**config.mk**
```make
export PLATFORM = ihp-sg13g2
export DESIGN_NAME = negate_arbiter
export DESIGN_NICKNAME = d
export VERILOG_FILES = /design/src/rtl/negate_arbiter.sv
export SDC_FILE = /design/constraint.sdc
export NUM_CORES = 1
export LEC_CHECK = 0
export ABC_CLOCK_PERIOD_IN_PS = 1440
export BUFFER_PORTS_ARGS = -buffer_cell sg13g2_buf_1
export CAP_MARGIN = 20
export CORE_ASPECT_RATIO = 1.25
export CORE_MARGIN = 20
export CORE_UTILIZATION = 50
export DETAILED_ROUTE_END_ITERATION = 8
export PLACE_DENSITY = 0.82
export SETUP_SLACK_MARGIN = 0.4
export SYNTH_ARGS = -nofsm -noshare
export SYNTH_HDL_FRONTEND = slang
export SYNTH_SLANG_ARGS = --single-unit
export TNS_END_PERCENT = 5
```
**constraint.sdc**
```tcl
create_clock -name clock -period 1.44 [get_ports clock]
set_input_delay 0.144 -clock clock [delete_from_list [all_inputs] [get_ports clock]]
set_output_delay 0.144 -clock clock [all_outputs]
set_load 0.05 [all_outputs]
```
**src/rtl/negate_arbiter.sv**
```systemverilog
// negate_arbiter: round-robin arbiter sharing one negation unit between NREQ
// valid/ready requesters, with a single-entry output register toward one consumer.
module negate_arbiter #(
   parameter int NREQ  = 4,
   parameter int WIDTH = 8,
   parameter int MODE  = 0
) (
   input  logic                      clock,
   input  logic                      reset,
   input  logic [NREQ-1:0]           req_valid,
   input  logic [NREQ*WIDTH-1:0]     req_data,
   output logic [NREQ-1:0]           req_ready,
   output logic                      out_valid,
   output logic [WIDTH-1:0]          out_data,
   output logic [$clog2(NREQ)-1:0]   out_id,
   input  logic                      out_ready,
   output logic [15:0]               done_count
);
   localparam int IW = $clog2(NREQ);
   localparam logic [0:0] EMPTY = 1'b0;
   localparam logic [0:0] FULL  = 1'b1;

   logic [0:0]       state;
   logic [IW-1:0]    ptr;
   logic [IW-1:0]    win;
   logic [IW-1:0]    idx;
   logic             found;
   logic             can_accept;
   logic             accept;
   logic             consume;
   logic [WIDTH-1:0] win_data;
   logic [WIDTH-1:0] neg_data;
   int               p;

   // Rotating priority search: first valid requester at or after ptr wins.
   always_comb begin
      found = 1'b0;
      win   = '0;
      idx   = '0;
      p     = 0;
      for (int k = 0; k < NREQ; k++) begin
         p = int'(ptr) + k;
         if (p >= NREQ) p = p - NREQ;
         idx = IW'(p);
         if (!found && req_valid[idx]) begin
            found = 1'b1;
            win   = idx;
         end
      end
   end

   assign out_valid  = (state == FULL);
   assign can_accept = !reset && (!out_valid || out_ready);
   assign req_ready  = (found && can_accept) ? (NREQ'(1) << win) : '0;
   assign accept     = found && can_accept;
   assign consume    = out_valid && out_ready;
   assign win_data   = req_data[win*WIDTH +: WIDTH];
   assign neg_data   = (MODE == 1) ? -win_data : ~win_data;

   always_ff @(posedge clock or posedge reset) begin
      if (reset) begin
         state      <= EMPTY;
         ptr        <= '0;
         out_data   <= '0;
         out_id     <= '0;
         done_count <= '0;
      end else begin
         if (accept) begin
            state    <= FULL;
            out_data <= neg_data;
            out_id   <= win;
            ptr      <= (win == IW'(NREQ - 1)) ? '0 : win + IW'(1);
         end else if (consume) begin
            state <= EMPTY;
         end
         if (consume) done_count <= done_count + 16'd1;
      end
   end
endmodule

```
# After elaboration in Yosys (flattened, before gate mapping)
# Index checks and enable logic that the tools add are counted.
# word_totals
regBits,29
latchBits,0
mem_bits_rw,0
rom_bits,0
in_bits,39
output_inout_bits,31
elab_cells,63
mem_count,0
# op_classes
add_sub_neg,9
multipliers,0
n_div,0
order_cmp,8
n_eq_ne,1
shifts,2
n_mux,24
n_bitwise,1
n_reduce_logical,13
# op_table
op,count
32-bit by 6-bit variable part select with 8-bit output,1
2-bit two-way mux,9
16-bit by 1-bit adder with 16-bit output (second input constant),1
2-bit by 3-bit less-than comparator with 1-bit output (second input constant),4
1-bit two-way mux,10
3-bit >= comparator (second input constant),3
1-bit binary-select mux with 2-bit select,4
8-bit inverter,1
2-bit by 1-bit subtractor with 2-bit output (second input constant),4
2-bit by 2-bit adder with 3-bit output (second input constant),2
1-bit logical AND,6
1-bit logical NOT,5
4-bit two-way mux,1
1-bit by 2-bit left shift with 4-bit output (first input constant),1
2-bit by 1-bit adder with 3-bit output (second input constant),1
2-bit by 3-bit >= comparator with 1-bit output (second input constant),1
2-bit by 1-bit adder with 2-bit output (second input constant),1
2-bit == test (second input constant),1
2-bit nonzero test,1
1-bit logical OR,1

# Longest topological paths before layout
# Gate-level depths: netlist of run 1.
# depth
ltp_word,16
mapped_depth,8
depth_no_buf,5

# Worst setup path after synthesis of run 1
# No wires, ideal clock.
# synth_timing
kind,register to register
startpoint,register done_count[0]
endpoint,register done_count[15]
setup_ps,129
t_arrival_ps,1279
required_time_ps,1311
path_slack_ps,32
path_stages_with_launch,7
path_buffers,1
period_less_slack_ps,1408
path_cell_list,dfrbpq_1 -> nand3_1 -> nor4_2 -> and4_1 -> buf_8 -> nand4_1 -> xnor2_1
# synth_via
elab_chain_cells,1
# synth_lines
item,line,rtl
"start, declared",17,output logic [15:0] done_count
"start signal, assigned",76,if (consume) done_count <= done_count + 16'd1;
16-bit by 1-bit adder with 16-bit output,76,
# No other way between the ends.
# A chain may end at the register's enable or synchronous reset.

# Final worst setup path of run 1
# layout_timing
startpoint,register ptr[1]
endpoint,output port req_ready[3]
# layout_via
elab_chain_cells,16
elab_cells_between_ends,40
classes_between,add/sub: 7; order compare: 4; shift: 1; mux: 21; reduce/logical: 7
# layout_lines
item,line,rtl
"start, declared",24,logic [IW-1:0] ptr;
"start signal, assigned",72,ptr <= (win == IW'(NREQ - 1)) ? '0 : win + IW'(1);
"parallel branches: the longest is 15 deep, another holds 2-bit by 1-bit adder with 3-bit output",--,
4-bit two-way mux (*),54,assign req_ready = (found && can_accept) ? (NREQ'(1) << win) : '0;
"end, declared",12,"output logic [NREQ-1:0] req_ready,"
# Mark *: on every way between the ends. The select of a mux whose other input is x is not followed.

==> flow_summary.yaml, run 1 <==
run_status:
  status: "completed"
route:
  drc: 0
  ant_nets: 0
  wl_metal4_microns: 205
  wl_per_cell_microns: 24.0
  wirelength_microns: 6420
  via_per_inst: 5.52
  drt-metal2-wl_microns: 3440
  metal3_wirelength_microns: 2780
  drt_iter0_drc: 80
  drt-pass1-iter-count: 4
  routed-via-count: 1480
min_path:
  min_to: "done_count[1]"
  hold_path_class: "in -> reg"
  hold_path_startpoint: "out_ready"
  whs_path_depth: 3
setup_path:
  required_ns: 1.30
  path_max_fanout: 4
  reg2reg_depth: 5
  critical_path_class: "reg -> out"
  path_cells: "nand2b_1, a21o_1, nand3_1, buf_2, nor3_2, buf_8"
  r2r-end: "done_count[15]"
  start_kind: "flip-flop"
  max_stage_delay_ns: 0.21
  arrival_ns: 1.09
  r2r_slack_ns: 0.22
  critPathSlowestCell: "dfrbpq_2"
  timing.rr.start: "done_count[1]"
  cp-end-kind: "output port"
placement:
  hpwl_microns: 5210
  numPortBuffers: 69
  placed_area_sq_mm: 0.00347
  dp_cells: 240
  place.gp.congestion: 0.607
synth:
  postSynthCellCount: 165
  ys_ff_latch: 29
  syn_avg_cell_area_sq_um: 17.4
  synth.most_common_cell: "dfrbpq_1"
  ys_seq_area_frac: 0.494
  synth_ff_type: "dfrbpq_1"
  ys_types: 26
  synth_common_cells: "dfrbpq_1, and2_1, nor4_1"
  yosys.area.top_type: "dfrbpq_1"
  synth_area_leaders: "dfrbpq_1, xnor2_1, nor4_1"
  synth_fp_nets: 204
  syn_area_sq_mm: 0.00287
  yosys.area.top_type_share: 0.494
  yosysWarnings: 1
power_and_ir_drop:
  peakVddDrop_mv: 5.24
  power_density_mw_per_mm2: 775
  p_leak_nw: 118
  finalPower_mw: 2.93
layout:
  stdcell_area_sq_mm: 0.00378
  final_nets: 302
  final_cells: 268
  n_antenna_cell: 0
  final_layout_size_suffix_gt1_frac: 0.134
  area_delta_synth_final_pct: 31.4
  nFillCells: 259
die:
  core_sq_mm: 0.00533
  row_count: 21
  io_pins: 70
  die_w_microns: 108
  die-area_sq_mm: 0.0135
  die_h_microns: 125
  tap_cells: 0
  start_util: 0.539
clocking:
  clk_pin_slew_ns: 0.04
  root_buffer: "buf_4"
  cts_buffers: 9
  ctsHoldBuffers: 0
  clk-insertion-delay-late_ns: 0.21
  numClockSinks: 29
  cts_tree: "done"
  htree_levels: 3
  clockBufferDepth: 2
timing:
  finalSetupViolCount: 0
  fanout_violations: 0
  rsz0062_at_grt: "yes"
  setup-tns-final_ns: 0
  final-hold-violation-count: 0
  slew_headroom: 0.904
  worst_pin_slew_ns: 0.240
  finClkSkew_ns: 0.00489
  period_needed_ns: 1.24
  drv_slew: 0
  timing.final.crit_share: 0.859
  fmax_mhz: 808
grt:
  grt_pass1_wl_microns: 9590
  grt_max_degree: 9
  grtUsageTotal: 0.0668
  grt_antenna_before_repair: 0
  grt.overflow.total: 0
  grt_pass1_vias: 1492
flow_run:
  max-cap-violations: 0
-- logic make-up (layout without fill, tap and decap cells) --
family | count (synthesis) | count (layout) | share of synthesized area
xor+xnor | 17 | 17 | 0.0859
compound gates | 16 | 16 | 0.0688
buf+inv | 18 | 121 | 0.0524
flops | 29 | 29 | 0.494
mux | 1 | 1 | 0.00631
simple gates | 84 | 84 | 0.292
-- stage by stage --
step           setup slack, ns  hold WS [ns]   util
2_1_floorplan            0.202         0.267      -
3_3_place_gp             0.164         0.270  0.651
3_5_place_dp             0.132         0.275  0.651
4_1_cts                  0.214         0.168  0.704
5_1_grt                 0.0837         0.178  0.708
6_report                 0.203         0.172  0.708
-- worst max-delay path: cells and delay by family, from the launching register on --
kind,cells,cell delay (ns)
flip-flops,1,0.21
AO/OA/AOI/OAI,1,0.12
AND/OR/NAND/NOR,3,0.32
buffers and inverters,2,0.23
-- repair_timing --
| item | CTS | global route |
|---|---|---|
| setup buffers | 10 | 2 |
| gates resized for setup | 11 | 2 |
| cloned | 0 | 0 |
| pin swaps | 7 | 3 |
| setup endpoints to repair | 20 | 22 |
-- cell type report --
cell class,instances,area (sq um),area share
sequential,29,1440,0.380
multi-input combinational,118,1340,0.354
timing repair buffer,101,807,0.214
clock buffer,13,160,0.0423
inverter,4,21.8,0.00576
clock inverter,3,16.3,0.00432
-- registers in the layout (all words and copies together) (netlist names) --
register    cells
done_count     16
out_data        8
out_valid       1
ptr             2
out_id          2
-- layer usage --
layer	share of wire	GRT usage	up-vias
Metal5	0	0	-
Metal4	0.032	0.00140	0
Metal3	0.43	0.104	42
Metal2	0.54	0.168	621
Metal1	-	-	817
-- worst max-delay path by stage --
stage | startpoint | slack (ns) | endpoint
after floorplan | out_valid | 0.20 | done_count[15]
after global placement | req_valid[2] | 0.16 | out_data[4]
after detailed placement | out_ready | 0.13 | done_count[15]
after CTS | ptr[1] | 0.21 | req_ready[3]
after global routing | ptr[1] | 0.08 | req_ready[1]
final | ptr[1] | 0.20 | req_ready[3]
-- cells in the final DEF, fill, tap and decap left out, types with 5 or more instances in the layout --
master / Yosys / final
buf_1: 7 / 96
dfrbpq_1: 29 / 20
nor4_1: 17 / 17
and2_1: 17 / 17
xnor2_1: 13 / 13
nand2_1: 12 / 10
a221oi_1: 9 / 9
buf_4: 0 / 9
dfrbpq_2: 0 / 9
or4_1: 8 / 8
inv_1: 4 / 7
nand3_1: 7 / 7
buf_2: 6 / 5
-- where the power goes --
| group | internal, mW | switching, mW | total, mW |
|---|---|---|---|
| clock network | 0.265 | 0.195 | 0.461 |
| registers | 1.40 | 0.108 | 1.51 |
| logic | 0.321 | 0.640 | 0.961 |
| total | 1.98 | 0.943 | 2.93 |
Note: power is estimated with default switching activity, not from simulation.
==> run 2, diff against run 1 <==
--- a/config.mk
+++ b/config.mk
@@ -10,9 +10,10 @@
 export CAP_MARGIN = 20
 export CORE_ASPECT_RATIO = 1.25
 export CORE_MARGIN = 20
-export CORE_UTILIZATION = 50
+export CORE_UTILIZATION = 51
+export CTS_BUF_LIST = sg13g2_buf_4 sg13g2_buf_8
 export DETAILED_ROUTE_END_ITERATION = 8
-export PLACE_DENSITY = 0.82
+export PLACE_DENSITY = 0.83
 export SETUP_SLACK_MARGIN = 0.4
 export SYNTH_ARGS = -nofsm -noshare
 export SYNTH_HDL_FRONTEND = slang
==> flow_summary.yaml, run 2 (same netlist as run 1, synthesis figures left out) <==
timing:
  fanout_violations: 0
  final-hold-violation-count: 0
  worst_pin_slew_ns: 0.268
  slew_headroom: 0.893
  period_needed_ns: 1.27
  timing.final.crit_share: 0.885
  finalSetupViolCount: 0
  rsz0062_at_grt: "yes"
  finClkSkew_ns: 0.00367
  setup_slack_ns: 0.165
  drv_slew: 0
  setup-tns-final_ns: 0
  fmax_mhz: 785
placement:
  dpl_worst_slack_ns: 0.158
  place.gp.congestion: 0.556
  numPortBuffers: 69
  dp_cells: 239
  hpwl_microns: 5120
layout:
  top_register: "done_count"
  largestRegisters: "done_count: 16 flops, out_data: 8 flops"
  final_cell_mix: "buf_1, dfrbpq_1, nor4_1, and2_1, xnor2_1"
  n_antenna_cell: 0
  area_delta_synth_final_pct: 30.9
  fin_util: 0.710
  final_cells: 265
  layout_commonest_cell: "buf_1"
  final_layout_size_suffix_gt1_frac: 0.158
  final_nets: 300
  nFillCells: 266
  largest_reg_flops: 16
grt:
  grtUsageTotal: 0.0680
  grt_antenna_before_repair: 0
  grt_pass1_wl_microns: 9610
  grt_pass1_vias: 1484
  grt.overflow.total: 0
  grt_max_degree: 9
route:
  via_per_inst: 5.56
  ant_nets: 0
  wirelength_microns: 6340
  drt-pass1-iter-count: 4
  drt_iter0_drc: 65
  wl_metal4_microns: 185
  drc: 0
  routed-via-count: 1474
  drt-metal2-wl_microns: 3460
  wl_per_cell_microns: 23.9
  metal3_wirelength_microns: 2700
setup_path:
  path_max_fanout: 5
  start_kind: "flip-flop"
  critical_path_class: "reg -> out"
  required_ns: 1.30
  arrival_ns: 1.13
  cp-end-kind: "output port"
power_and_ir_drop:
  p_comb_frac: 0.337
  share_seq_of_total_power: 0.515
  power_density_mw_per_mm2: 777
  swShare: 0.323
  finalPower_mw: 2.92
  p_sw_uw: 944
  peakVddDrop_mv: 11.7
  p_leak_nw: 116
  internal_power_mw: 1.98
  p_clk_frac: 0.148
die:
  io_pins: 70
  die_w_microns: 107
  tap_cells: 0
  core_sq_mm: 0.00530
  row_count: 21
  die-area_sq_mm: 0.0133
  start_util: 0.543
  die_h_microns: 124
clocking:
  clk_pin_slew_ns: 0.04
  numClockSinks: 29
  ctsHoldBuffers: 0
  clockBufferDepth: 2
  root_buffer: "buf_4"
  cts_buffers: 9
  clk-insertion-delay-late_ns: 0.21
  htree_levels: 3
  cts_tree: "done"
run_status:
  status: "completed"
min_path:
  hold_path_class: "in -> reg"
flow_run:
  max-cap-violations: 0
[run 2: changes by cell type in the layout (fill, tap and decap cells not counted), sizes merged]
| cell | delta |
|---|---|
| buf | -6 |
| inv | +3 |
[run 2: power by group through the flow]
stage / clock network [mW] / logic (mW) / registers, mW
2_1_floorplan: 0 / 0.362 / 1.81
3_3_place_gp: 0 / 0.911 / 1.51
3_5_place_dp: 0 / 0.913 / 1.52
4_1_cts: 0.441 / 0.976 / 1.51
5_1_grt: 0.478 / 1.05 / 1.53
6_report: 0.432 / 0.984 / 1.51
[run 2: repair_timing]
action	in CTS	in global routing
pin swaps	5	2
setup endpoints to repair	20	21
cloned	0	0
setup buffers	9	2
hold endpoints to repair	0	0
gates resized for setup	10	3
[run 2: per-stage QoR]
| stage | instance area, sq um | hold slack, ns |
|---|---|---|
| 2_1_floorplan | 2900 | 0.267 |
| 3_3_place_gp | 3470 | 0.268 |
| 3_5_place_dp | 3470 | 0.274 |
| 4_1_cts | 3740 | 0.175 |
| 5_1_grt | 3760 | 0.182 |
| 6_report | 3760 | 0.183 |
[run 2: layout make-up]
cell class / instances / area [sq um] / share of cell area
clock inverter: 6 / 32.7 / 0.00868
clock buffer: 9 / 131 / 0.0347
sequential: 29 / 1440 / 0.382
multi-input combinational: 118 / 1330 / 0.355
inverter: 4 / 21.8 / 0.00579
timing repair buffer: 99 / 806 / 0.214
[run 2: final timing paths]
| kind | startpoint | to | slack (ns) | cells after the start |
|---|---|---|---|---|
| max | ptr[1] | req_ready[1] | 0.17 | 6 |
| min | out_ready | done_count[0] | 0.18 | 3 |
| max reg2reg | ptr[1] | out_data[6] | 0.20 | 7 |
| min reg2reg | done_count[15] | done_count[15] | 0.28 | 1 |
| max in group asynchronous | reset | done_count[15] | 0.81 | 4 |
| min in group asynchronous | reset | out_data[1] | 0.30 | 2 |
[run 2: critical path: stages (launching register included)]
cell	delay [ns]
dfrbpq_2	0.22
nand2_2	0.06
a221oi_1	0.17
or2_2	0.16
buf_8	0.08
and3_1	0.13
buf_8	0.10
[run 2: metal layers]
metal / vias to the layer above / global-route usage / share of wire
Metal1: 813 / - / -
Metal2: 622 / 0.177 / 0.55
Metal3: 39 / 0.102 / 0.43
Metal4: 0 / 0 / 0.029
Metal5: - / 0 / 0
==> run 3, diff against run 2 <==
--- a/config.mk
+++ b/config.mk
@@ -5,12 +5,13 @@
 export SDC_FILE = /design/constraint.sdc
 export NUM_CORES = 1
 export LEC_CHECK = 0
+export ABC_AREA = 1
 export ABC_CLOCK_PERIOD_IN_PS = 1440
 export BUFFER_PORTS_ARGS = -buffer_cell sg13g2_buf_1
 export CAP_MARGIN = 20
 export CORE_ASPECT_RATIO = 1.25
 export CORE_MARGIN = 20
-export CORE_UTILIZATION = 51
+export CORE_UTILIZATION = 52
 export CTS_BUF_LIST = sg13g2_buf_4 sg13g2_buf_8
 export DETAILED_ROUTE_END_ITERATION = 8
 export PLACE_DENSITY = 0.83
==> flow_summary.yaml, run 3 <==
setup_path:
  cp-end-kind: "output port"
  path_max_fanout: 6
  crit_family: "simple AND/OR/NAND/NOR gates"
  arrival_ns: 1.39
  r2r-end: "out_data[3]"
  r2r_slack_ns: -0.03
  path_cells: "buf_8, inv_8, nand2_2, nand2_2, inv_1, nand2_2, nand3_1, nor3_2, nor2_2, buf_8, nor3_2, buf_8"
  required_ns: 1.30
  start_kind: "flip-flop"
  critPathSlowestCell: "dfrbpq_2"
  timing.rr.start: "ptr[0]"
  critical_path_class: "reg -> out"
  max_stage_delay_ns: 0.19
  reg2reg_depth: 13
  cp.buffers_inverters: 5
die:
  row_count: 22
  tap_cells: 0
  die_h_microns: 128
  start_util: 0.553
  die-area_sq_mm: 0.0141
  die_w_microns: 110
  io_pins: 70
  core_sq_mm: 0.00583
timing:
  setup-tns-final_ns: -0.342
  fmax_mhz: 652
  fin_hold_ws_ns: 0.127
  fanout_violations: 0
  finClkSkew_ns: 0.0106
  timing.final.crit_share: 1.06
  finalSetupViolCount: 7
  worst_pin_slew_ns: 0.275
  period_needed_ns: 1.53
  drv_slew: 0
  final-hold-violation-count: 0
  slew_headroom: 0.890
  setup_slack_ns: -0.0926
  rsz0062_at_grt: "yes"
run_status:
  status: "finished, violations left"
  violations: "negative setup slack"
clocking:
  htree_levels: 3
  numClockSinks: 29
  cts_tree: "done"
  ctsHoldBuffers: 0
  clk-insertion-delay-late_ns: 0.22
  clockBufferDepth: 2
  cts_buffers: 9
  clk_pin_slew_ns: 0.04
  root_buffer: "buf_4"
layout:
  final_nets: 383
  area_delta_synth_final_pct: 38.2
  final_layout_size_suffix_gt1_frac: 0.275
  top_register: "done_count"
  nFillCells: 256
  final_cell_mix: "buf_1, nand2_1, nand3_1"
  largest_reg_flops: 16
  layout_commonest_cell: "buf_1"
  final_cells: 349
  stdcell_area_sq_mm: 0.00445
  n_antenna_cell: 0
  largestRegisters: "done_count: 16 flops, out_data: 8 flops"
synth:
  synth_common_cells: "nand2_1, dfrbpq_1, nand3_1"
  synth.most_common_cell: "nand2_1"
  yosysWarnings: 1
  ys_seq_area_frac: 0.441
  synth_area_leaders: "dfrbpq_1, nand2_1, nand3_1"
  synth_ff_type: "dfrbpq_1"
  yosys.area.top_type: "dfrbpq_1"
  syn_area_sq_mm: 0.00322
  synth_fp_nets: 273
  yosys.area.top_type_share: 0.441
  ys_ff_latch: 29
  ys_types: 22
  postSynthCellCount: 234
  syn_avg_cell_area_sq_um: 13.8
power_and_ir_drop:
  finalPower_mw: 5.12
  power_density_mw_per_mm2: 1150
  p_leak_nw: 118
  peakVddDrop_mv: 17.1
route:
  ant_nets: 0
  drt-pass1-iter-count: 4
  drc: 0
  wl_per_cell_microns: 22.9
  wirelength_microns: 7980
  via_per_inst: 5.38
  drt_iter0_drc: 129
  routed-via-count: 1876
placement:
  dp_cells: 320
  numPortBuffers: 69
  hpwl_microns: 5910
  placed_area_sq_mm: 0.00398
  place.gp.congestion: 0.592
flow_run:
  max-cap-violations: 0
min_path:
  whs_path_depth: 2
  hold_path_startpoint: "out_ready"
  min_to: "out_valid"
  hold_path_class: "in -> reg"
grt:
  grt_pass1_vias: 1781
  grt_max_degree: 9
  grtUsageTotal: 0.0772
  grt_antenna_before_repair: 0
  grt_pass1_wl_microns: 11700
  grt.overflow.total: 0
run 3: changes by cell type after synthesis, sizes merged, moves of 5 or more:
cell    change
nor2       +17
nor3        +5
and2       -17
nand3      +17
nor2b      +15
a221oi      -9
nand2      +59
inv        +20
a21oi       +9
buf         -7
nor4       -18
or4         -8
run 3: worst max-delay path by stage:
stage | start | endpoint | slack [ns] | depth (start not counted)
finish | ptr[0] | req_ready[3] | -0.09 | 12
global route | ptr[0] | req_ready[3] | -0.19 | 11
CTS | ptr[0] | req_ready[3] | -0.07 | 10
detailed placement | ptr[0] | out_data[4] | 0.04 | 15
global placement | ptr[0] | out_data[6] | 0.1 | 14
floorplan | ptr[0] | ptr[1] | 0.08 | 14
run 3: cell families (layout without fill, tap and decap cells):
family / count (synthesis) / count (layout) / synth area share
and+or+nand+nor: 143 / 143 / 0.370
buffers and inverters: 31 / 146 / 0.0749
DFF: 29 / 29 / 0.441
AOI/OAI and AO/OA: 16 / 16 / 0.0462
xor gates and xnor gates: 15 / 15 / 0.0676
run 3: repair_timing:
item                                    in CTS  in global routing
hold endpoints to repair                     0                  0
pin swaps                                   17                 29
endpoints found under the setup margin      25                 27
gates resized for setup                     25                 24
setup buffers                                9                  4
run 3: worst reg2reg max path: cells and delay by family (launching register included):
kind,cells,stage delay (ns)
flops,1,0.19
simple gates,10,0.86
xor+xnor,1,0.11
buf+inv,2,0.19
run 3: final cells by class:
type                            count  area (sq um)  area share
Inverter                           24           171      0.0383
Clock buffer                        9           131      0.0293
Timing Repair Buffer              106           960       0.216
Sequential cell                    29          1440       0.323
Multi-Input combinational cell    174          1710       0.385
Clock inverter                      7          38.1     0.00856
run 3: power breakdown:
part	switching, mW	internal (mW)	total [mW]
Clock	0.211	0.243	0.454
Combinational	1.84	1.19	3.03
Sequential	0.140	1.49	1.63
run 3: metrics by stage:
step | util | setup WS, ns
after floorplan | - | 0.0797
after global placement | 0.682 | 0.0965
after detailed placement | 0.682 | 0.0410
after CTS | 0.742 | -0.0662
after global routing | 0.764 | -0.190
final | 0.764 | -0.0926
run 3: metal layers:
| layer | track usage | routed length, microns | part of all wire | up-vias |
|---|---|---|---|---|
| Metal1 | - | - | - | 991 |
| Metal2 | 0.211 | 4300 | 0.54 | 809 |
| Metal3 | 0.109 | 3180 | 0.40 | 76 |
| Metal4 | 0.00421 | 497 | 0.062 | 0 |
| Metal5 | 0 | 0 | 0 | - |
